Note: the PDK is modified. The flow below ran on ASAP7 with modified .lib files, in which the cells' delays, pin capacitances and power were randomly rescaled. The results are therefore not those of the original ASAP7. The other PDK files (.lef, .gds, wire RC) are unchanged.

===== src/rtl/tdc_sample_stats.sv =====
// Block statistics over 2^LOG2_N TDC count samples: average always, and min/max/range
// when built with TDC_STATS_MINMAX_EN. One statistic is selected onto result under a valid/ready handshake.
module tdc_sample_stats #(
  parameter int LOG2_N = 4,
  parameter int WIDTH  = 8
) (
  input  logic             clk,
  input  logic             rst,
  input  logic             start,
  input  logic [WIDTH-1:0] sample_in,
  input  logic             sample_valid,
  input  logic [1:0]       stat_sel,
  output logic [WIDTH-1:0] result,
  output logic             result_valid,
  input  logic             result_ready,
  output logic             busy
);

  localparam int ACC_W = WIDTH + LOG2_N;
  localparam int CNT_W = LOG2_N + 1;
  localparam logic [CNT_W-1:0] LAST_CNT = CNT_W'((1 << LOG2_N) - 1);

  typedef enum logic [1:0] {
    IDLE,
    ACCUM,
    DONE
  } state_t;

  state_t state, state_nxt;

  logic [ACC_W-1:0] acc;
  logic [ACC_W-1:0] acc_sum;
  logic [CNT_W-1:0] cnt;
  logic [WIDTH-1:0] avg_q;
  logic             accept;
  logic             last_sample;

  logic [WIDTH-1:0] stat_min;
  logic [WIDTH-1:0] stat_max;
  logic [WIDTH-1:0] stat_rng;

  assign accept      = (state == ACCUM) && sample_valid;
  assign last_sample = accept && (cnt == LAST_CNT);
  // The accumulator is WIDTH+LOG2_N bits, so the full block sum can never wrap.
  assign acc_sum     = acc + ACC_W'(sample_in);

  // NOTE: sequential state uses non-blocking assignments so every register samples pre-edge values.
  always_ff @(posedge clk) begin
    if (rst) state <= IDLE;
    else     state <= state_nxt;
  end

  // NOTE: next-state takes a default first so no path leaves it unassigned (no latch).
  always_comb begin
    state_nxt = state;
    unique case (state)
      IDLE:    if (start) state_nxt = ACCUM;
      ACCUM:   if (last_sample) state_nxt = DONE;
      DONE:    if (result_ready) state_nxt = IDLE;
      default: state_nxt = IDLE;
    endcase
  end

  assign busy         = (state != IDLE);
  assign result_valid = (state == DONE);

  always_ff @(posedge clk) begin
    if (rst) begin
      acc   <= '0;
      cnt   <= '0;
      avg_q <= '0;
    end else if (state == IDLE && start) begin
      acc <= '0;
      cnt <= '0;
    end else if (accept) begin
      acc <= acc_sum;
      cnt <= cnt + CNT_W'(1);
      if (last_sample) avg_q <= WIDTH'(acc_sum >> LOG2_N);
    end
  end

`ifdef TDC_STATS_MINMAX_EN
  logic [WIDTH-1:0] min_r, max_r, min_q, max_q;
  logic [WIDTH-1:0] min_nxt, max_nxt;

  assign min_nxt = (sample_in < min_r) ? sample_in : min_r;
  assign max_nxt = (sample_in > max_r) ? sample_in : max_r;

  always_ff @(posedge clk) begin
    if (rst) begin
      min_r <= '0;
      max_r <= '0;
      min_q <= '0;
      max_q <= '0;
    end else if (state == IDLE && start) begin
      min_r <= '1;
      max_r <= '0;
    end else if (accept) begin
      min_r <= min_nxt;
      max_r <= max_nxt;
      if (last_sample) begin
        min_q <= min_nxt;
        max_q <= max_nxt;
      end
    end
  end

  // min_q <= max_q whenever both come from the same block (or both are reset), so no underflow.
  assign stat_min = min_q;
  assign stat_max = max_q;
  assign stat_rng = max_q - min_q;
`else
  assign stat_min = '0;
  assign stat_max = '0;
  assign stat_rng = '0;
`endif

  // Output mux draws only on registers, so result cannot glitch relative to clk.
  always_comb begin
    result = avg_q;
    unique case (stat_sel)
      2'b00: result = avg_q;
      2'b01: result = stat_min;
      2'b10: result = stat_max;
      2'b11: result = stat_rng;
      default: result = avg_q;
    endcase
  end

endmodule


===== config.mk =====
export PLATFORM = asap7
export DESIGN_NAME = tdc_sample_stats
export DESIGN_NICKNAME = d
export VERILOG_FILES = /design/src/rtl/tdc_sample_stats.sv
export SDC_FILE = /design/constraint.sdc
export NUM_CORES = 1
export LEC_CHECK = 0
export BC_NLDM_LIB_FILES = /design/modified/asap7sc7p5t_AO_RVT_FF_nldm_211120.lib /design/modified/asap7sc7p5t_INVBUF_RVT_FF_nldm_220122.lib /design/modified/asap7sc7p5t_OA_RVT_FF_nldm_211120.lib /design/modified/asap7sc7p5t_SIMPLE_RVT_FF_nldm_211120.lib /design/modified/asap7sc7p5t_SEQ_RVT_FF_nldm_220123.lib
export BUFFER_PORTS_ARGS = -buffer_cell BUFx4_ASAP7_75t_R
export CELL_PAD_IN_SITES_DETAIL_PLACEMENT = 0
export CELL_PAD_IN_SITES_GLOBAL_PLACEMENT = 1
export CORE_UTILIZATION = 41
export CORNER = BC
export DETAILED_ROUTE_END_ITERATION = 8
export GPL_TIMING_DRIVEN = 0
export PLACE_DENSITY = 0.82
export SYNTH_ARGS = -nofsm -noshare
export SYNTH_HDL_FRONTEND = slang
export SYNTH_SLANG_ARGS = --single-unit

===== constraint.sdc =====
# times in ps, capacitances in fF
create_clock -name clk -period 200 [get_ports clk]
set_input_delay 40 -clock clk [delete_from_list [all_inputs] [get_ports clk]]
set_output_delay 40 -clock clk [all_outputs]
set_load 2 [all_outputs]

===== asap7_excerpts/config.mk =====
# From asap7/config.mk (excerpt)
# A value set with ?= is a default, which the design's own settings replace.
export DONT_USE_CELLS          = *x1p*_ASAP7* *xp*_ASAP7*
export DONT_USE_CELLS          += SDF* ICG*
export IO_PLACER_H             ?= M4
export IO_PLACER_V             ?= M5
export MIN_ROUTING_LAYER       ?= M2
export MIN_CLK_ROUTING_LAYER   ?= M4
export MAX_ROUTING_LAYER       ?= M7

===== asap7_excerpts/tech.lef =====
# From asap7/lef/asap7_tech_1x_201209.lef (excerpt)
LAYER M2
  TYPE ROUTING ;
  DIRECTION HORIZONTAL ;
  WIDTH 0.018 ;
  PITCH 0.045 0.036 ;
END M2
LAYER M3
  TYPE ROUTING ;
  DIRECTION VERTICAL ;
  PITCH 0.036 ;
  WIDTH 0.018 ;
END M3
LAYER M4
  TYPE ROUTING ;
  DIRECTION HORIZONTAL ;
  PITCH 0.048 ;
  WIDTH 0.024 ;
END M4
LAYER M5
  TYPE ROUTING ;
  DIRECTION VERTICAL ;
  PITCH 0.048 ;
  WIDTH 0.024 ;
END M5
LAYER M6
  TYPE ROUTING ;
  DIRECTION HORIZONTAL ;
  PITCH 0.064 ;
  WIDTH 0.032 ;
END M6
LAYER M7
  TYPE ROUTING ;
  DIRECTION VERTICAL ;
  PITCH 0.064 ;
  WIDTH 0.032 ;
  TYPE ROUTING ;
  DIRECTION VERTICAL ;
END M7
# From asap7/lef/asap7sc7p5t_28_R_1x_220121a.lef (excerpt)
SITE asap7sc7p5t
  CLASS CORE ;
  SIZE 0.054 BY 0.270 ;
END asap7sc7p5t

===== asap7_excerpts/setRC.tcl =====
# From asap7/setRC.tcl (excerpt)
# Resistance in kohm and capacitance in fF, per um of wire. Final timing uses extracted values instead.
set_layer_rc -layer M2 -resistance 4.62311E-02 -capacitance 1.84542E-01
set_layer_rc -layer M3 -resistance 3.63251E-02 -capacitance 1.53955E-01
set_layer_rc -layer M4 -resistance 2.03083E-02 -capacitance 1.89434E-01
set_layer_rc -layer M5 -resistance 1.93005E-02 -capacitance 1.71593E-01
set_layer_rc -layer M6 -resistance 1.18619E-02 -capacitance 1.76146E-01
set_layer_rc -layer M7 -resistance 1.25311E-02 -capacitance 1.47030E-01
set_wire_rc -signal -resistance 3.23151E-02 -capacitance 1.73323E-01
set_wire_rc -clock -resistance 5.13971E-02 -capacitance 1.44549E-01

===== asap7_excerpts/modified/cells.lib =====
/* Modified .lib (not the original ASAP7 values) */
/* Excerpt of the modified library that the flow read. Cells: for some kinds of gate, the type with
   the most instances after synthesis of run 1. Some cells of the worst setup path after synthesis
   of run 1 are included. Delay tables are given for some arcs of that path, cut to the rows and
   columns near its slews and loads. Where several tables fit an arc's edges, the slowest sets its
   delay; tables that set no delay on this path are left out. The other tables are samples, cut to
   their first index points. All files have the units and conditions of the first. Other cells,
   attributes and tables are omitted. */
/* /design/modified/asap7sc7p5t_AO_RVT_FF_nldm_211120.lib (modified) */
library (asap7sc7p5t_AO_RVT_FF_nldm_211120) {
  delay_model : table_lookup;
  capacitive_load_unit (1,ff);
  leakage_power_unit : "1pW";
  time_unit : "1ps";
  voltage_unit : "1V";
  nom_voltage : 0.77;
  lu_table_template (delay_template_7x7_x1) {
    variable_1 : input_net_transition;
    variable_2 : total_output_net_capacitance;
  }
  cell (AO21x1_ASAP7_75t_R) {
    area : 0.08748;
    leakage_power () {
      value : 70.533;
    }
    pin (Y) {
      direction : output;
      function : "(A1 * A2) + (B)";
      max_capacitance : 46.08;
    }
    pin (A1) {
      direction : input;
      capacitance : 0.545607;
      rise_capacitance : 0.545607;
      fall_capacitance : 0.538205;
    }
    pin (A2) {
      direction : input;
      capacitance : 0.558072;
      rise_capacitance : 0.558072;
      fall_capacitance : 0.557921;
    }
    pin (B) {
      direction : input;
      capacitance : 0.558327;
      rise_capacitance : 0.5516;
      fall_capacitance : 0.558327;
    }
  }
  cell (AOI21x1_ASAP7_75t_R) {
    area : 0.11664;
    pin (Y) {
      direction : output;
      function : "(!A1 * !B) + (!A2 * !B)";
      max_capacitance : 23.04;
      timing () {
        related_pin : "A2";
        timing_sense : negative_unate;
        timing_type : combinational;
        cell_rise (delay_template_7x7_x1) {
          index_1 ("10, 20");
          index_2 ("0.36, 0.72, 1.44, 2.88");
          values ( \
            "5.51354, 6.23058, 7.57059, 10.1962", \
            "6.6704, 7.51499, 9.06322, 11.9017" \
          );
        }
      }
    }
    pin (A1) {
      direction : input;
      capacitance : 1.09102;
      rise_capacitance : 1.07649;
      fall_capacitance : 1.09102;
    }
    pin (A2) {
      direction : input;
      capacitance : 0.958998;
      rise_capacitance : 0.958179;
      fall_capacitance : 0.958998;
    }
    pin (B) {
      direction : input;
      capacitance : 1.09263;
      rise_capacitance : 1.09263;
      fall_capacitance : 1.09043;
    }
  }
}
/* /design/modified/asap7sc7p5t_INVBUF_RVT_FF_nldm_220122.lib (modified) */
library (asap7sc7p5t_INVBUF_RVT_FF_nldm_211120) {
  lu_table_template (delay_template_7x7_x1) {
    variable_1 : input_net_transition;
    variable_2 : total_output_net_capacitance;
  }
  cell (BUFx2_ASAP7_75t_R) {
    area : 0.0729;
    leakage_power () {
      value : 87.8484;
    }
    pin (Y) {
      direction : output;
      function : "A";
      max_capacitance : 92.16;
    }
    pin (A) {
      direction : input;
      capacitance : 0.519338;
      rise_capacitance : 0.519338;
      fall_capacitance : 0.519035;
    }
  }
  cell (BUFx3_ASAP7_75t_R) {
    area : 0.08748;
    pin (Y) {
      direction : output;
      function : "A";
      max_capacitance : 92.16;
      timing () {
        related_pin : "A";
        timing_sense : positive_unate;
        timing_type : combinational;
        cell_rise (delay_template_7x7_x1) {
          index_1 ("5, 10");
          index_2 ("2.88, 5.76, 11.52, 23.04");
          values ( \
            "15.2613, 18.5938, 24.7057, 36.5307", \
            "16.9942, 20.3141, 26.4172, 38.2438" \
          );
        }
      }
    }
    pin (A) {
      direction : input;
      capacitance : 0.624162;
      rise_capacitance : 0.624029;
      fall_capacitance : 0.624162;
    }
  }
  cell (INVx1_ASAP7_75t_R) {
    area : 0.04374;
    leakage_power () {
      value : 33.5947;
    }
    pin (Y) {
      direction : output;
      function : "!A";
      max_capacitance : 46.08;
      timing () {
        related_pin : "A";
        timing_sense : negative_unate;
        timing_type : combinational;
        cell_rise (delay_template_7x7_x1) {
          index_1 ("10, 20");
          index_2 ("1.44, 2.88");
          values ( \
            "10.176, 14.6023", \
            "13.4033, 18.6462" \
          );
        }
      }
    }
    pin (A) {
      direction : input;
      capacitance : 0.60167;
      rise_capacitance : 0.601637;
      fall_capacitance : 0.60167;
    }
  }
}
/* /design/modified/asap7sc7p5t_OA_RVT_FF_nldm_211120.lib (modified) */
library (asap7sc7p5t_OA_RVT_FF_nldm_211120) {
  lu_table_template (delay_template_7x7_x1) {
    variable_1 : input_net_transition;
    variable_2 : total_output_net_capacitance;
  }
  cell (OA21x2_ASAP7_75t_R) {
    area : 0.10206;
    leakage_power () {
      value : 92.3465;
    }
    pin (Y) {
      direction : output;
      function : "(A1 * B) + (A2 * B)";
      max_capacitance : 92.16;
      timing () {
        related_pin : "A1";
        timing_sense : positive_unate;
        timing_type : combinational;
        cell_rise (delay_template_7x7_x1) {
          index_1 ("5, 10, 20");
          index_2 ("1.44, 2.88");
          values ( \
            "12.6241, 14.6666", \
            "13.8037, 15.8467", \
            "16.0653, 18.0873" \
          );
        }
      }
    }
    pin (A1) {
      direction : input;
      capacitance : 0.531787;
      rise_capacitance : 0.524703;
      fall_capacitance : 0.531787;
    }
    pin (A2) {
      direction : input;
      capacitance : 0.557701;
      rise_capacitance : 0.557701;
      fall_capacitance : 0.557642;
    }
    pin (B) {
      direction : input;
      capacitance : 0.547236;
      rise_capacitance : 0.547236;
      fall_capacitance : 0.541157;
    }
  }
}
/* /design/modified/asap7sc7p5t_SIMPLE_RVT_FF_nldm_211120.lib (modified) */
library (asap7sc7p5t_SIMPLE_RVT_FF_nldm_250407) {
  lu_table_template (delay_template_7x7) {
    variable_1 : input_net_transition;
    variable_2 : total_output_net_capacitance;
  }
  power_lut_template (power_template_7x7) {
    variable_1 : input_transition_time;
    variable_2 : total_output_net_capacitance;
  }
  cell (AND2x2_ASAP7_75t_R) {
    area : 0.08748;
    cell_leakage_power : 132.515;
    leakage_power () {
      value : 132.515;
    }
    pin (Y) {
      direction : output;
      function : "(A * B)";
      max_capacitance : 92.16;
      timing () {
        related_pin : "A";
        timing_sense : positive_unate;
        timing_type : combinational;
        cell_rise (delay_template_7x7) {
          index_1 ("5, 10, 20");
          index_2 ("1.44, 2.88");
          values ( \
            "17.152, 20.0889", \
            "18.2968, 21.2309", \
            "20.34, 23.2897" \
          );
        }
      }
    }
    pin (A) {
      direction : input;
      capacitance : 0.639046;
      rise_capacitance : 0.639046;
      fall_capacitance : 0.626287;
    }
    pin (B) {
      direction : input;
      capacitance : 0.652022;
      rise_capacitance : 0.651037;
      fall_capacitance : 0.652022;
    }
  }
  cell (FAx1_ASAP7_75t_R) {
    area : 0.20412;
    cell_leakage_power : 123.615;
    leakage_power () {
      value : 123.615;
    }
    pin (CON) {
      direction : output;
      function : "(!A * !B) + (!A * !CI) + (!B * !CI)";
      max_capacitance : 46.08;
    }
    pin (SN) {
      direction : output;
      function : "(A * B * !CI) + (A * !B * CI) + (!A * B * CI) + (!A * !B * !CI)";
      max_capacitance : 46.08;
    }
    pin (A) {
      direction : input;
      capacitance : 2.22718;
      rise_capacitance : 2.22718;
      fall_capacitance : 2.22513;
    }
    pin (B) {
      direction : input;
      capacitance : 2.44376;
      rise_capacitance : 2.44019;
      fall_capacitance : 2.44376;
    }
    pin (CI) {
      direction : input;
      capacitance : 1.79991;
      rise_capacitance : 1.79745;
      fall_capacitance : 1.79991;
    }
  }
  cell (MAJx2_ASAP7_75t_R) {
    area : 0.13122;
    pin (Y) {
      direction : output;
      function : "(A * B) + (A * C) + (B * C)";
      max_capacitance : 92.16;
      timing () {
        related_pin : "C";
        timing_sense : positive_unate;
        timing_type : combinational;
        when : "(!A * B)";
        cell_fall (delay_template_7x7) {
          index_1 ("20, 40, 80, 160");
          index_2 ("1.44, 2.88, 5.76");
          values ( \
            "26.7664, 29.6844, 34.5192", \
            "31.2974, 34.2931, 39.215", \
            "37.8244, 40.9884, 46.052", \
            "47.3401, 50.7523, 56.091" \
          );
        }
      }
    }
    pin (A) {
      direction : input;
      capacitance : 0.719497;
      rise_capacitance : 0.719497;
      fall_capacitance : 0.719163;
    }
    pin (B) {
      direction : input;
      capacitance : 1.36326;
      rise_capacitance : 1.35122;
      fall_capacitance : 1.36326;
    }
    pin (C) {
      direction : input;
      capacitance : 1.174;
      rise_capacitance : 1.17122;
      fall_capacitance : 1.174;
    }
  }
  cell (NAND2x1_ASAP7_75t_R) {
    area : 0.08748;
    cell_leakage_power : 85.4367;
    leakage_power () {
      value : 85.4367;
    }
    pin (Y) {
      direction : output;
      function : "(!A) + (!B)";
      max_capacitance : 46.08;
      timing () {
        related_pin : "A";
        timing_sense : negative_unate;
        timing_type : combinational;
        cell_rise (delay_template_7x7) {
          index_1 ("5, 10");
          index_2 ("0.72, 1.44, 2.88");
          values ( \
            "5.50601, 6.92761, 9.691", \
            "6.66973, 8.09982, 10.882" \
          );
        }
      }
    }
    pin (A) {
      direction : input;
      capacitance : 0.787655;
      rise_capacitance : 0.787655;
      fall_capacitance : 0.763076;
    }
    pin (B) {
      direction : input;
      capacitance : 0.788801;
      rise_capacitance : 0.787626;
      fall_capacitance : 0.788801;
    }
  }
  cell (NOR2x1_ASAP7_75t_R) {
    area : 0.08748;
    cell_leakage_power : 62.3871;
    leakage_power () {
      value : 62.3871;
    }
    pin (Y) {
      direction : output;
      function : "(!A * !B)";
      max_capacitance : 46.08;
      timing () {
        related_pin : "A";
        timing_sense : negative_unate;
        timing_type : combinational;
        cell_rise (delay_template_7x7) {
          index_1 ("5, 10, 20");
          index_2 ("0.72, 1.44");
          values ( \
            "7.20765, 9.21438", \
            "8.5023, 10.5731", \
            "10.1702, 12.6392" \
          );
        }
      }
    }
    pin (A) {
      direction : input;
      capacitance : 1.14391;
      rise_capacitance : 1.10539;
      fall_capacitance : 1.14391;
    }
    pin (B) {
      direction : input;
      capacitance : 1.1594;
      rise_capacitance : 1.1594;
      fall_capacitance : 1.15734;
    }
  }
  cell (OR3x1_ASAP7_75t_R) {
    area : 0.08748;
    cell_leakage_power : 65.526;
    leakage_power () {
      value : 65.526;
    }
    pin (Y) {
      direction : output;
      function : "(A) + (B) + (C)";
      max_capacitance : 46.08;
      timing () {
        related_pin : "A";
        timing_sense : positive_unate;
        timing_type : combinational;
        cell_rise (delay_template_7x7) {
          index_1 ("10, 20");
          index_2 ("0.72, 1.44");
          values ( \
            "12.4175, 14.6882", \
            "14.5118, 16.8152" \
          );
        }
      }
      internal_power () {
        related_pin : "C";
        rise_power (power_template_7x7) {
          index_1 ("5, 10");
          index_2 ("0.72, 1.44, 2.88");
          values ( \
            "0.307697, 0.317766, 0.326031", \
            "0.300037, 0.308044, 0.317527" \
          );
        }
      }
    }
    pin (A) {
      direction : input;
      capacitance : 0.568715;
      rise_capacitance : 0.568715;
      fall_capacitance : 0.567646;
    }
    pin (B) {
      direction : input;
      capacitance : 0.533473;
      rise_capacitance : 0.52327;
      fall_capacitance : 0.533473;
    }
    pin (C) {
      direction : input;
      capacitance : 0.562253;
      rise_capacitance : 0.550852;
      fall_capacitance : 0.562253;
    }
  }
  cell (XNOR2x2_ASAP7_75t_R) {
    area : 0.16038;
    cell_leakage_power : 138.929;
    leakage_power () {
      value : 138.929;
    }
    pin (Y) {
      direction : output;
      function : "(A * B) + (!A * !B)";
      max_capacitance : 92.16;
      timing () {
        related_pin : "A";
        timing_sense : non_unate;
        timing_type : combinational;
        cell_rise (delay_template_7x7) {
          index_1 ("5, 10, 20");
          index_2 ("1.44, 2.88");
          values ( \
            "17.625, 19.5523", \
            "18.6071, 20.539", \
            "20.326, 22.2554" \
          );
        }
      }
      internal_power () {
        related_pin : "B";
        rise_power (power_template_7x7) {
          index_1 ("5, 10");
          index_2 ("1.44, 2.88, 5.76");
          values ( \
            "1.70408, 1.73097, 1.75379", \
            "1.6878, 1.71308, 1.7373" \
          );
        }
      }
    }
    pin (A) {
      direction : input;
      capacitance : 1.17964;
      rise_capacitance : 1.17265;
      fall_capacitance : 1.17964;
    }
    pin (B) {
      direction : input;
      capacitance : 1.10563;
      rise_capacitance : 1.10563;
      fall_capacitance : 1.00086;
    }
  }
}
/* /design/modified/asap7sc7p5t_SEQ_RVT_FF_nldm_220123.lib (modified) */
library (asap7sc7p5t_SEQ_RVT_FF_nldm_220123) {
  lu_table_template (delay_template_7x7) {
    variable_1 : input_net_transition;
    variable_2 : total_output_net_capacitance;
  }
  power_lut_template (passive_power_template_7x1) {
    variable_1 : input_transition_time;
  }
  cell (DFFHQNx1_ASAP7_75t_R) {
    area : 0.2916;
    leakage_power () {
      value : 185.359;
    }
    pin (QN) {
      direction : output;
      function : "IQN";
      max_capacitance : 46.08;
      timing () {
        related_pin : "CLK";
        timing_sense : non_unate;
        timing_type : rising_edge;
        cell_fall (delay_template_7x7) {
          index_1 ("5, 10");
          index_2 ("1.44, 2.88, 5.76");
          values ( \
            "36.5048, 42.3968, 51.434", \
            "38.0634, 43.9569, 52.9931" \
          );
        }
      }
    }
    pin (CLK) {
      direction : input;
      capacitance : 0.396728;
      rise_capacitance : 0.393261;
      fall_capacitance : 0.396728;
      internal_power () {
        when : "(!D * !QN)";
        fall_power (passive_power_template_7x1) {
          index_1 ("5, 10");
          values ( \
            "0.82483, 0.818172" \
          );
        }
      }
    }
    pin (D) {
      direction : input;
      capacitance : 0.472226;
      rise_capacitance : 0.472226;
      fall_capacitance : 0.470635;
    }
    ff (IQN,IQNN) {
      clocked_on : "CLK";
      next_state : "!D";
    }
  }
}

Results with the modified .lib:
## Cells and area after synthesis of run 1, for the excerpt's cell types

Instances and area:

| cell | number | area of all instances (µm²) |
|---|---|---|
| DFFHQNx1 | 27 | 7.873 |
| INVx1 | 27 | 1.181 |
| OR3x1 | 22 | 1.925 |
| AND2x2 | 19 | 1.662 |
| NAND2x1 | 18 | 1.575 |
| NOR2x1 | 13 | 1.137 |
| OA21x2 | 12 | 1.225 |
| XNOR2x2 | 11 | 1.764 |
| BUFx2 | 11 | 0.802 |
| AO21x1 | 10 | 0.875 |
| AOI21x1 | 7 | 0.816 |
| FAx1 | 1 | 0.204 |
| MAJx2 | 1 | 0.131 |
| BUFx3 | 1 | 0.087 |
| types not in the excerpt (25) | 62 | 7.494 |
| all cells | 242 | 28.752 |

## Cell delays on the worst setup path before layout of run 1

Ideal clock, no wire load.

- Path type: register to register
- Launch clock arrival: 0.0 ps

Arcs:

| cell | pins | transitions | input slew (ps) | fanout | output load (fF) | arc delay (ps) | output arrival (ps) |
|---|---|---|---|---|---|---|---|
| DFFHQNx1 | CLK -> QN | rise -> fall | 0.0 | 3 | 1.84 | 36.6 | 36.6 |
| INVx1 | A -> Y | fall -> rise | 19.8 | 3 | 1.72 | 14.4 | 50.9 |
| AND2x2 | A -> Y | rise -> rise | 17.8 | 1 | 1.80 | 20.6 | 71.5 |
| FAx1 | CI -> CON | rise -> fall | 11.3 | 2 | 2.35 | 22.6 | 94.1 |
| MAJx2 | C -> Y | fall -> fall | 40.4 | 2 | 1.52 | 31.5 | 125.7 |
| AOI21x1 | A2 -> Y | fall -> rise | 10.7 | 2 | 0.99 | 6.8 | 132.5 |
| OA21x2 | A1 -> Y | rise -> rise | 8.8 | 1 | 0.62 | 12.4 | 144.8 |
| BUFx3 | A -> Y | rise -> rise | 5.1 | 7 | 5.93 | 18.8 | 163.6 |
| AND5x1 | E -> Y | rise -> rise | 17.2 | 1 | 0.57 | 35.4 | 199.1 |
| OR3x1 | A -> Y | rise -> rise | 14.0 | 1 | 0.47 | 12.5 | 211.5 |

- Arrival: 211.5 ps
- Required time: 184.7 ps
- Path slack: -26.8 ps

Results with the modified .lib:
==> results.ini, run 1 <==
[drt]
dr.pass1.iters = 2
finalWirelength_microns = 560
wl_m2_microns = 234
route.detailed.drc = 0
vias = 2228
drtAntennaViolNets = 0
avgRoutedWirePerCell_microns = 1.582
wl_m3_microns = 275
highest_layer = M5
via_per_inst = 6.294
drt-initial-drc-count = 30
wl_m4_microns = 40

[floorplan]
die-area_sq_um = 107.6
die_y_microns = 10.37
placeableCoreArea_sq_um = 67.36
dieWidth_microns = 10.37
initial_core_util_pct = 42.68
io_pins = 25
row_count = 30

[worst_setup_path]
arrival_ps = 246
worstPathRequired_ps = 235
cp_max_fo = 6
start_kind = register
crit_path_cell_trace = INVx2 -> AND2x4 -> FAx1 -> MAJx2 -> AOI21x1 -> OA21x2 -> XNOR2x2 -> OA211x2 -> BUFx3
path_class = reg -> reg
slowest_delay_ps = 47
cp-end-kind = register
ff2ff_setup_slack_ps = -11
cp_slowest_cell = DFFHQNx1

[power]
p_leak_nw = 27.23
irDropWorstVdd_mv = 2.888
p_per_area_nw_per_um2 = 11370

[clock_network]
path_clk_slew_ps = 39
ctsLongestPathBuffers = 2
htreeDepth = 1
cts_tree = built
cts_buffers = 3
hold_buffers = 0
cts_root_buffer = BUFx2
clock_sinks = 27
clock_latency_ps = 43

[run_status]
failed_checks = setup timing
status = finished, violations left

[timing]
setup_viol = 7
layout_worst_path_cycle_share_pct = 105.6
clock_skew_ps = 4.612
period_minus_slack_ps = 211.3
report.final.slew_viol_count = 0
worst_slack_ps = -11.27
finalHoldViolCount = 0
max_freq_mhz = 4733
tightest_slew_ps = 49.18
rsz0062_at_grt = true
slew-limit-headroom_pct = 84.63
setup_tns_ps = -47.19

[synth]
yosysTopAreaCell = DFFHQNx1
synth_area_sq_um = 28.75
yosys_warnings = 1
synthArstFlopShare_pct = 0
ys_seq_elements = 27
synthTopCellsByArea = DFFHQNx1, OR3x1, XNOR2x2, AND2x2, NAND2x1
synth_cell_types = 39
synthCells = 242
ys_seq_area_share_pct = 27.38
avgSynthCellArea_sq_um = 0.1188
synthFlopType = DFFHQNx1
synth_top_area_share_pct = 27.38
syn-num-nets = 258

[final_layout]
drive_gt1_share_pct = 48.30
final_cells = 354
final_cell_mix = BUFx3, DFFHQNx1, INVx1, BUFx4, OR3x1
area_delta_synth_final_pct = 24.39
final_core_util_pct = 53.10
final_cell_area_sq_um = 35.76
antennaDiodeCount = 0
nets = 311

[place]
pre_cts_slack_ps = -33.98
hpwl_microns = 405
gp_congestion = 0.5205
place_inst = 326
port_buffers = 24
post_dp_cell_area_sq_um = 33.13

[global_routing]
grt_pass1_vias = 2054
grt_start_max_net_pins = 18
grt_pass1_wl_microns = 896
overflow = 0
grt_use_total_pct = 6.307

[run]
max_cap_viol_count = 0

[min_path]
hold_path_class = in -> reg

==> what timing repair did <==
item | CTS | global route
resized for setup | 6 | 3
gates cloned | 0 | 1
setup buffers | 13 | 13
pin swaps | 15 | 5
setup endpoints to repair | 13 | 14
==> synthesized netlist by cell type (4+ instances only) <==
library cell / count
DFFHQNx1: 27
INVx1: 27
OR3x1: 22
AND2x2: 19
NAND2x1: 18
NOR2x1: 13
OA21x2: 12
AND3x1: 11
BUFx2: 11
OA211x2: 11
XNOR2x2: 11
AO21x1: 10
AOI21x1: 7
AND4x1: 4
OAI21x1: 4
OR2x2: 4
OR4x1: 4
==> critical path, delay by kind of cell (launching register included) <==
| kind | cells | cell delay (ps) |
|---|---|---|
| compound gates | 3 | 39 |
| xor+xnor | 1 | 19 |
| fa+ha+maj | 2 | 53 |
| buf+inv | 2 | 25 |
| flops | 1 | 47 |
| simple gates | 1 | 19 |
==> metrics by stage <==
step	hold WS (ps)	total power, W
after global routing	14.71	0.0004178
final	15.52	0.0004068
after floorplan	42.88	0.0003103
after CTS	16.12	0.0004045
after detailed placement	43.87	0.0003297
after global placement	44.08	0.0003295
==> logic make-up (layout without fill, tap and decap cells) <==
kind of cell,after synthesis,count (layout),share of synthesized area [%]
buf+inv,41,93,7.911
compound gates,56,56,23.33
xor+xnor,13,13,7.252
fa+ha+maj,2,2,1.166
flops,27,27,27.38
simple gates,103,103,32.96
==> final cells by class <==
cell class                      instances  area (sq um)
Inverter                               28         1.298
Clock buffer                            3        0.2187
Clock inverter                          1        0.1021
Tap cell                               60         1.750
Multi-Input combinational cell        174         18.87
Sequential cell                        27         7.873
Fill cell                             375         31.59
Buffer                                 10        0.8165
Timing Repair Buffer                   51         4.841
==> path summary, 6_finish.rpt <==
path                              startpoint       end  cells past startpoint
worst max register to register        acc[0]  avg_q[4]                      9
worst min register to register      avg_q[7]  avg_q[7]                      2
worst max-delay path                  acc[0]  avg_q[4]                      9
worst min-delay path            result_ready  state[1]                      3
==> report_power, final <==
| part | total [W] | internal (W) | switching [W] |
|---|---|---|---|
| Sequential | 0.000236 | 0.000234 | 0.00000284 |
| Combinational | 0.0000918 | 0.0000462 | 0.0000455 |
| Clock | 0.0000786 | 0.0000190 | 0.0000596 |
| Total | 0.000407 | 0.000299 | 0.000108 |
==> flip-flops by register name (all words and copies together), names as in the netlist <==
signal / count
acc: 12
avg_q: 8
cnt: 5
state: 2
==> per-layer routing <==
| layer | vias to the layer above | track usage, % |
|---|---|---|
| M2 | 1187 | 14.40 |
| M4 | 10 | 1.711 |
| M7 | - | 0 |
| M3 | 95 | 12.99 |
| M1 | 936 | - |
| M6 | 0 | 0 |
| M5 | 0 | 1.354 |
Power figures use the tool's default switching activity.
==> run 2, diff against run 1 <==
- BUFFER_PORTS_ARGS: -buffer_cell BUFx4_ASAP7_75t_R -> default
- CORE_UTILIZATION: 41 -> 40
- DONT_BUFFER_PORTS: default -> 1
- PLACE_DENSITY: 0.82 -> 0.76
Results with the modified .lib:
==> run 2 against run 1 <==
Effect of this change:
- setup slack improved by 1.7 ps
- non-clock buffer count fell by 31
- the run still ends with setup timing unresolved
- critical path depth fell by 1
- clock skew fell by 0.48 ps
- die area rose by 2.0%
- via count fell by 4.5%
- total power fell by 4.9%
==> results.ini, run 2 (synthesis gave the netlist of run 1 again) <==
[run_status]
status = finished, violations left
failed_checks = setup timing

[worst_setup_path]
crit_family = simple AND/OR/NAND/NOR gates
cp-end-kind = register
arrival_ps = 245  ; about the same
crit_path_cell_trace = INVx2 -> AND2x4 -> FAx1 -> MAJx2 -> AOI21x1 -> OA21x2 -> AND5x1 -> OR3x1
slowest_delay_ps = 46  ; about the same
ff2ff_setup_slack_ps = -10  ; +2 ps
worstPathRequired_ps = 236  ; about the same
ff2ff_path_depth = 8  ; -1
cp_slowest_cell = DFFHQNx1
reg2reg_from = acc[0]
path_class = reg -> reg
r2r-end = avg_q[6]
path_buf_inv = 1  ; -1
cp_max_fo = 6  ; unchanged
start_kind = register

[global_routing]
top_usage_layer = M2
grt_use_m2_pct = 14.54  ; +0.14 points
grt_pass1_vias = 1956  ; -4.8%
m3_usage_pct = 12.60  ; -0.39 points
grt_use_total_pct = 6.313  ; +0.0064 points
overflow = 0  ; unchanged
grt_start_max_net_pins = 17  ; -1
grt_use_m4_pct = 1.947  ; +0.24 points
grt_pass1_wl_microns = 902  ; +0.67%

[drt]
route.detailed.drc = 0  ; unchanged
drt-initial-drc-count = 18  ; -40%
avgRoutedWirePerCell_microns = 1.720  ; +8.7%
wl_m2_microns = 235  ; +0.43%
finalWirelength_microns = 559  ; -0.18%
vias = 2128  ; -4.5%
wl_m4_microns = 43  ; +7.5%
wl_m3_microns = 266  ; -3.3%
dr.pass1.iters = 2  ; unchanged
via_per_inst = 6.548  ; +4.0%
drtAntennaViolNets = 0  ; unchanged

[floorplan]
placeableCoreArea_sq_um = 70.51  ; +4.7%
io_pins = 25  ; unchanged
dieWidth_microns = 10.48  ; +1.0%
die-area_sq_um = 109.8  ; +2.0%
initial_core_util_pct = 40.78  ; -1.9 points
row_count = 31  ; +3.3%
die_y_microns = 10.48  ; +1.0%

[power]
p_per_area_nw_per_um2 = 11830  ; +4.0%
p_leak_nw = 24.31  ; -11%
irDropWorstVdd_mv = 2.494  ; -14%
total_power_w = 0.0003867  ; -4.9%

[clock_network]
cts_tree = built
cts_buffers = 3  ; unchanged
clock_sinks = 27  ; unchanged
ctsLongestPathBuffers = 2  ; unchanged
htreeDepth = 1  ; unchanged
cts_root_buffer = BUFx2
clock_latency_ps = 43  ; about the same
path_clk_slew_ps = 34  ; -5 ps

[final_layout]
nets = 280  ; -10%
area_delta_synth_final_pct = 13.74
final_cell_mix = DFFHQNx1, INVx1, OR3x1
largest-register = acc
drive_gt1_share_pct = 42.21  ; -6.1 points
final_cells = 325  ; -8.2%
largest_register_ffs = 12  ; unchanged
final_core_util_pct = 46.38  ; -6.7 points
final_common_cell = DFFHQNx1
antennaDiodeCount = 0  ; unchanged
largest_registers = acc (12), avg_q (8), cnt (5)

[timing]
period_minus_slack_ps = 209.5  ; -1.743 ps
report.final.slew_viol_count = 0  ; unchanged
finalHoldViolCount = 0  ; unchanged
layout_worst_path_cycle_share_pct = 104.8  ; -0.87 points
rsz0062_at_grt = true
max_freq_mhz = 4773  ; +0.83%
setup_tns_ps = -40.90  ; +6.285 ps
slew-limit-headroom_pct = 84.66  ; about the same
worst_slack_ps = -9.530  ; +1.743 ps
setup_viol = 7  ; unchanged
tightest_slew_ps = 49.10  ; -0.07498 ps
clock_skew_ps = 4.128  ; -0.4838 ps

[min_path]
min_from = sample_in[0]
min_to = acc[0]
holdPathStages = 2  ; -1
hold_path_class = in -> reg

[place]
place_inst = 304  ; -6.7%
hpwl_microns = 410.8  ; +1.4%
port_buffers = 0  ; -100%
gp_congestion = 0.5336  ; +2.5%

[run]
max_cap_viol_count = 0  ; unchanged

[run 2: cell count changes in the layout (fill, tap and decap cells not counted), sizes merged]
| cell | delta |
|---|---|
| BUF | -31 |
[run 2: report_power, final]
group | switching, W | total [W] | internal [W]
clock network | 0.0000571 | 0.0000743 | 0.0000172
logic | 0.0000388 | 0.0000764 | 0.0000377
registers | 0.00000247 | 0.000236 | 0.000233
total | 0.0000983 | 0.000387 | 0.000288
[run 2: worst max path at each step]
stage                     depth (start not counted)  startpoint       end
final                                             8      acc[0]  avg_q[6]
after global routing                              8      acc[0]  avg_q[6]
after CTS                                         8      acc[0]  avg_q[5]
after detailed placement                          9      acc[0]  avg_q[5]
after global placement                            9      acc[0]  avg_q[5]
after floorplan                                   9      acc[0]  avg_q[6]
[run 2: area by class of cell]
cell class,instances,area (sq um)
timing repair buffer,20,1.910
clock buffer,3,0.2187
multi-input combinational,174,18.71
clock inverter,1,0.07290
sequential,27,7.888
buffer,10,0.8165
inverter,28,1.283
fill,402,37.81
tap,62,1.808
[run 2: per-layer routing]
metal	part of all wire, %	up-vias
M1	-	874
M2	42	1150
M3	48	86
M4	7.7	16
M5	2.5	2
M6	0	0
M7	0	-
[run 2: metrics by stage]
step	worst slack (ps)	instance area (sq um)	hold slack, ps
after global routing	-16.52	32.70	1.616
after detailed placement	-28.01	30.73	44.27
final	-9.530	32.70	5.309
after floorplan	-18.29	28.93	42.88
after global placement	-28.63	30.73	43.96
after CTS	-8.570	32.50	4.221
[run 2: what timing repair did]
action / CTS / global route
setup endpoints to repair: 13 / 14
gates resized for setup: 2 / 5
pin swaps: 8 / 4
endpoints found under the hold margin: 1 / 0
setup buffers: 16 / 3
hold buffers: 1 / 0
==> run 3, diff against run 2 <==
- RECOVER_POWER: default -> 50
Results with the modified .lib:
==> run 3 against run 2 <==
Effect of this change:
- final area barely moved
- register-to-register slack about the same
- utilization hardly changed
- the run still ends with setup timing unresolved
- clock power is essentially flat
- first-iteration DRC count grew 5.6%
- clock skew barely moved
- sequential share of layout area about the same
- flip-flop and latch count did not move
- cell count stayed put
- largest power group unchanged
- global-route usage unchanged
- combinational power is essentially flat
- worst hold slack about the same
==> results.ini, run 3 (synthesis gave the netlist of run 1 again) <==
[power]
p_per_area_nw_per_um2 = 11830  ; about the same
seq_power_share_pct = 61.0  ; about the same
power_switching_w = 0.00009832  ; about the same
intPower_w = 0.0002882  ; about the same
total_power_w = 0.0003866  ; about the same
power.share.clock_pct = 19.2  ; about the same
irDropWorstVdd_mv = 2.493  ; about the same
p_leak_nw = 24.27  ; -0.16%
switching_share_pct = 25.43  ; about the same
combPwrFrac_pct = 19.7  ; about the same

[place]
hpwl_microns = 410.8  ; unchanged
pre_cts_slack_ps = -28.01  ; unchanged
port_buffers = 0  ; unchanged
place_inst = 304  ; unchanged
gp_congestion = 0.5336  ; unchanged

[global_routing]
grt_pass1_wl_microns = 902  ; unchanged
grt_use_total_pct = 6.313  ; unchanged
overflow = 0  ; unchanged
grt_pass1_vias = 1956  ; unchanged
grt_start_max_net_pins = 17  ; unchanged

[floorplan]
placeableCoreArea_sq_um = 70.51  ; unchanged
initial_core_util_pct = 40.78  ; unchanged
die-area_sq_um = 109.8  ; unchanged
row_count = 31  ; unchanged
dieWidth_microns = 10.48  ; unchanged
die_y_microns = 10.48  ; unchanged
io_pins = 25  ; unchanged

[run]
max_cap_viol_count = 0  ; unchanged

[timing]
tightest_slew_ps = 49.06  ; -0.04318 ps
setup_viol = 7  ; unchanged
report.final.slew_viol_count = 0  ; unchanged
max_freq_mhz = 4773  ; about the same
rsz0062_at_grt = true
layout_worst_path_cycle_share_pct = 104.7  ; about the same
whs_ps = 5.309  ; +0.00002000 ps
period_minus_slack_ps = 209.5  ; -0.03481 ps
worst_slack_ps = -9.496  ; +0.03481 ps
slew-limit-headroom_pct = 84.67  ; about the same
clock_skew_ps = 4.124  ; -0.004050 ps
finalHoldViolCount = 0  ; unchanged

[final_layout]
largest_register_ffs = 12  ; unchanged
area_delta_synth_final_pct = 13.69  ; about the same
final_cell_mix = DFFHQNx1, INVx1, OR3x1
fillCellCount = 402  ; unchanged
final_cells = 325  ; unchanged
final_common_cell = DFFHQNx1
largest_registers = acc (12), avg_q (8), cnt (5)
largest-register = acc
multi_input_area_sq_um = 18.71  ; unchanged
antennaDiodeCount = 0  ; unchanged
drive_gt1_share_pct = 42.21  ; unchanged
seq_area_sq_um = 7.888  ; unchanged
nets = 280  ; unchanged

[drt]
wl_m2_microns = 235  ; unchanged
wl_m3_microns = 266  ; unchanged
via_per_inst = 6.526  ; -0.33%
wl_m4_microns = 43  ; unchanged
finalWirelength_microns = 559  ; unchanged
drt-initial-drc-count = 19  ; +1
dr.pass1.iters = 2  ; unchanged
drtAntennaViolNets = 0  ; unchanged
avgRoutedWirePerCell_microns = 1.720  ; unchanged
vias = 2121  ; -0.33%
route.detailed.drc = 0  ; unchanged

[clock_network]
path_clk_slew_ps = 34  ; about the same
htreeDepth = 1  ; unchanged
cts_buffers = 3  ; unchanged
cts_tree = built
clock_sinks = 27  ; unchanged
cts_root_buffer = BUFx2
ctsLongestPathBuffers = 2  ; unchanged
clock_latency_ps = 43  ; about the same

[worst_setup_path]
arrival_ps = 245  ; about the same
cp_slowest_cell = DFFHQNx1
crit_family = simple AND/OR/NAND/NOR gates
worstPathRequired_ps = 236  ; about the same
slowest_delay_ps = 46  ; about the same
crit_path_cell_trace = INVx2 -> AND2x4 -> FAx1 -> MAJx2 -> AOI21x1 -> OA21x2 -> AND5x1 -> OR3x1
start_kind = register
cp-end-kind = register
path_class = reg -> reg
cp_max_fo = 6  ; unchanged
path_buf_inv = 1  ; unchanged

[run_status]
failed_checks = setup timing
status = finished, violations left

[min_path]
hold_path_class = in -> reg

==> run 3: cell types whose count changed in the layout (fill, tap and decap cells not counted) <==
cell and change:
BUFx3 -1, BUFx2 +1
==> run 3: metrics by stage <==
step / setup TNS (ps) / utilization [%] / instance area, sq um
2_1_floorplan: -75.82 / - / 28.93
3_3_place_gp: -196.4 / 43.59 / 30.73
3_5_place_dp: -191.4 / 43.59 / 30.73
4_1_cts: -45.85 / 46.09 / 32.50
5_1_grt: -89.53 / 46.36 / 32.69
6_report: -40.58 / 46.36 / 32.69
==> run 3: routing by layer <==
metal	up-vias	part of all wire (%)	track usage [%]
M7	-	0	0
M6	0	0	0
M5	2	2.5	1.530
M4	16	7.7	1.947
M3	84	48	12.60
M2	1145	42	14.54
M1	874	-	-
==> run 3: final timing paths <==
| path | slack, ps | from | cells after the start | end |
|---|---|---|---|---|
| min | 5 | sample_in[0] | 2 | acc[0] |
| max reg2reg | -9 | acc[0] | 8 | avg_q[6] |
| min reg2reg | 46 | avg_q[1] | 2 | avg_q[1] |
| max | -9 | acc[0] | 8 | avg_q[6] |
==> run 3: what timing repair did <==
action | CTS | global route
setup endpoints to repair | 13 | 14
hold buffers | 1 | 0
hold endpoints to repair | 1 | 0
setup buffers | 16 | 3
gates resized for setup | 2 | 5
pin swaps | 8 | 4
==> run 3: cell type report <==
class                      count  share of cell area (%)
buffer                        10                   2.498
clock buffer                   3                  0.6690
clock inverter                 1                  0.2230
inverter                      28                   3.925
multi-input combinational    174                   57.23
sequential                    27                   24.13
tap                           62                   5.531
timing repair buffer          20                   5.798
==> run 3: power by group through the flow <==
stage          combinational [W]   clock, W  sequential [W]
2_1_floorplan          0.0000653          0        0.000245
3_3_place_gp           0.0000721          0        0.000245
3_5_place_dp           0.0000722          0        0.000245
4_1_cts                0.0000762  0.0000761        0.000236
5_1_grt                0.0000799  0.0000828        0.000236
6_report               0.0000763  0.0000743        0.000236
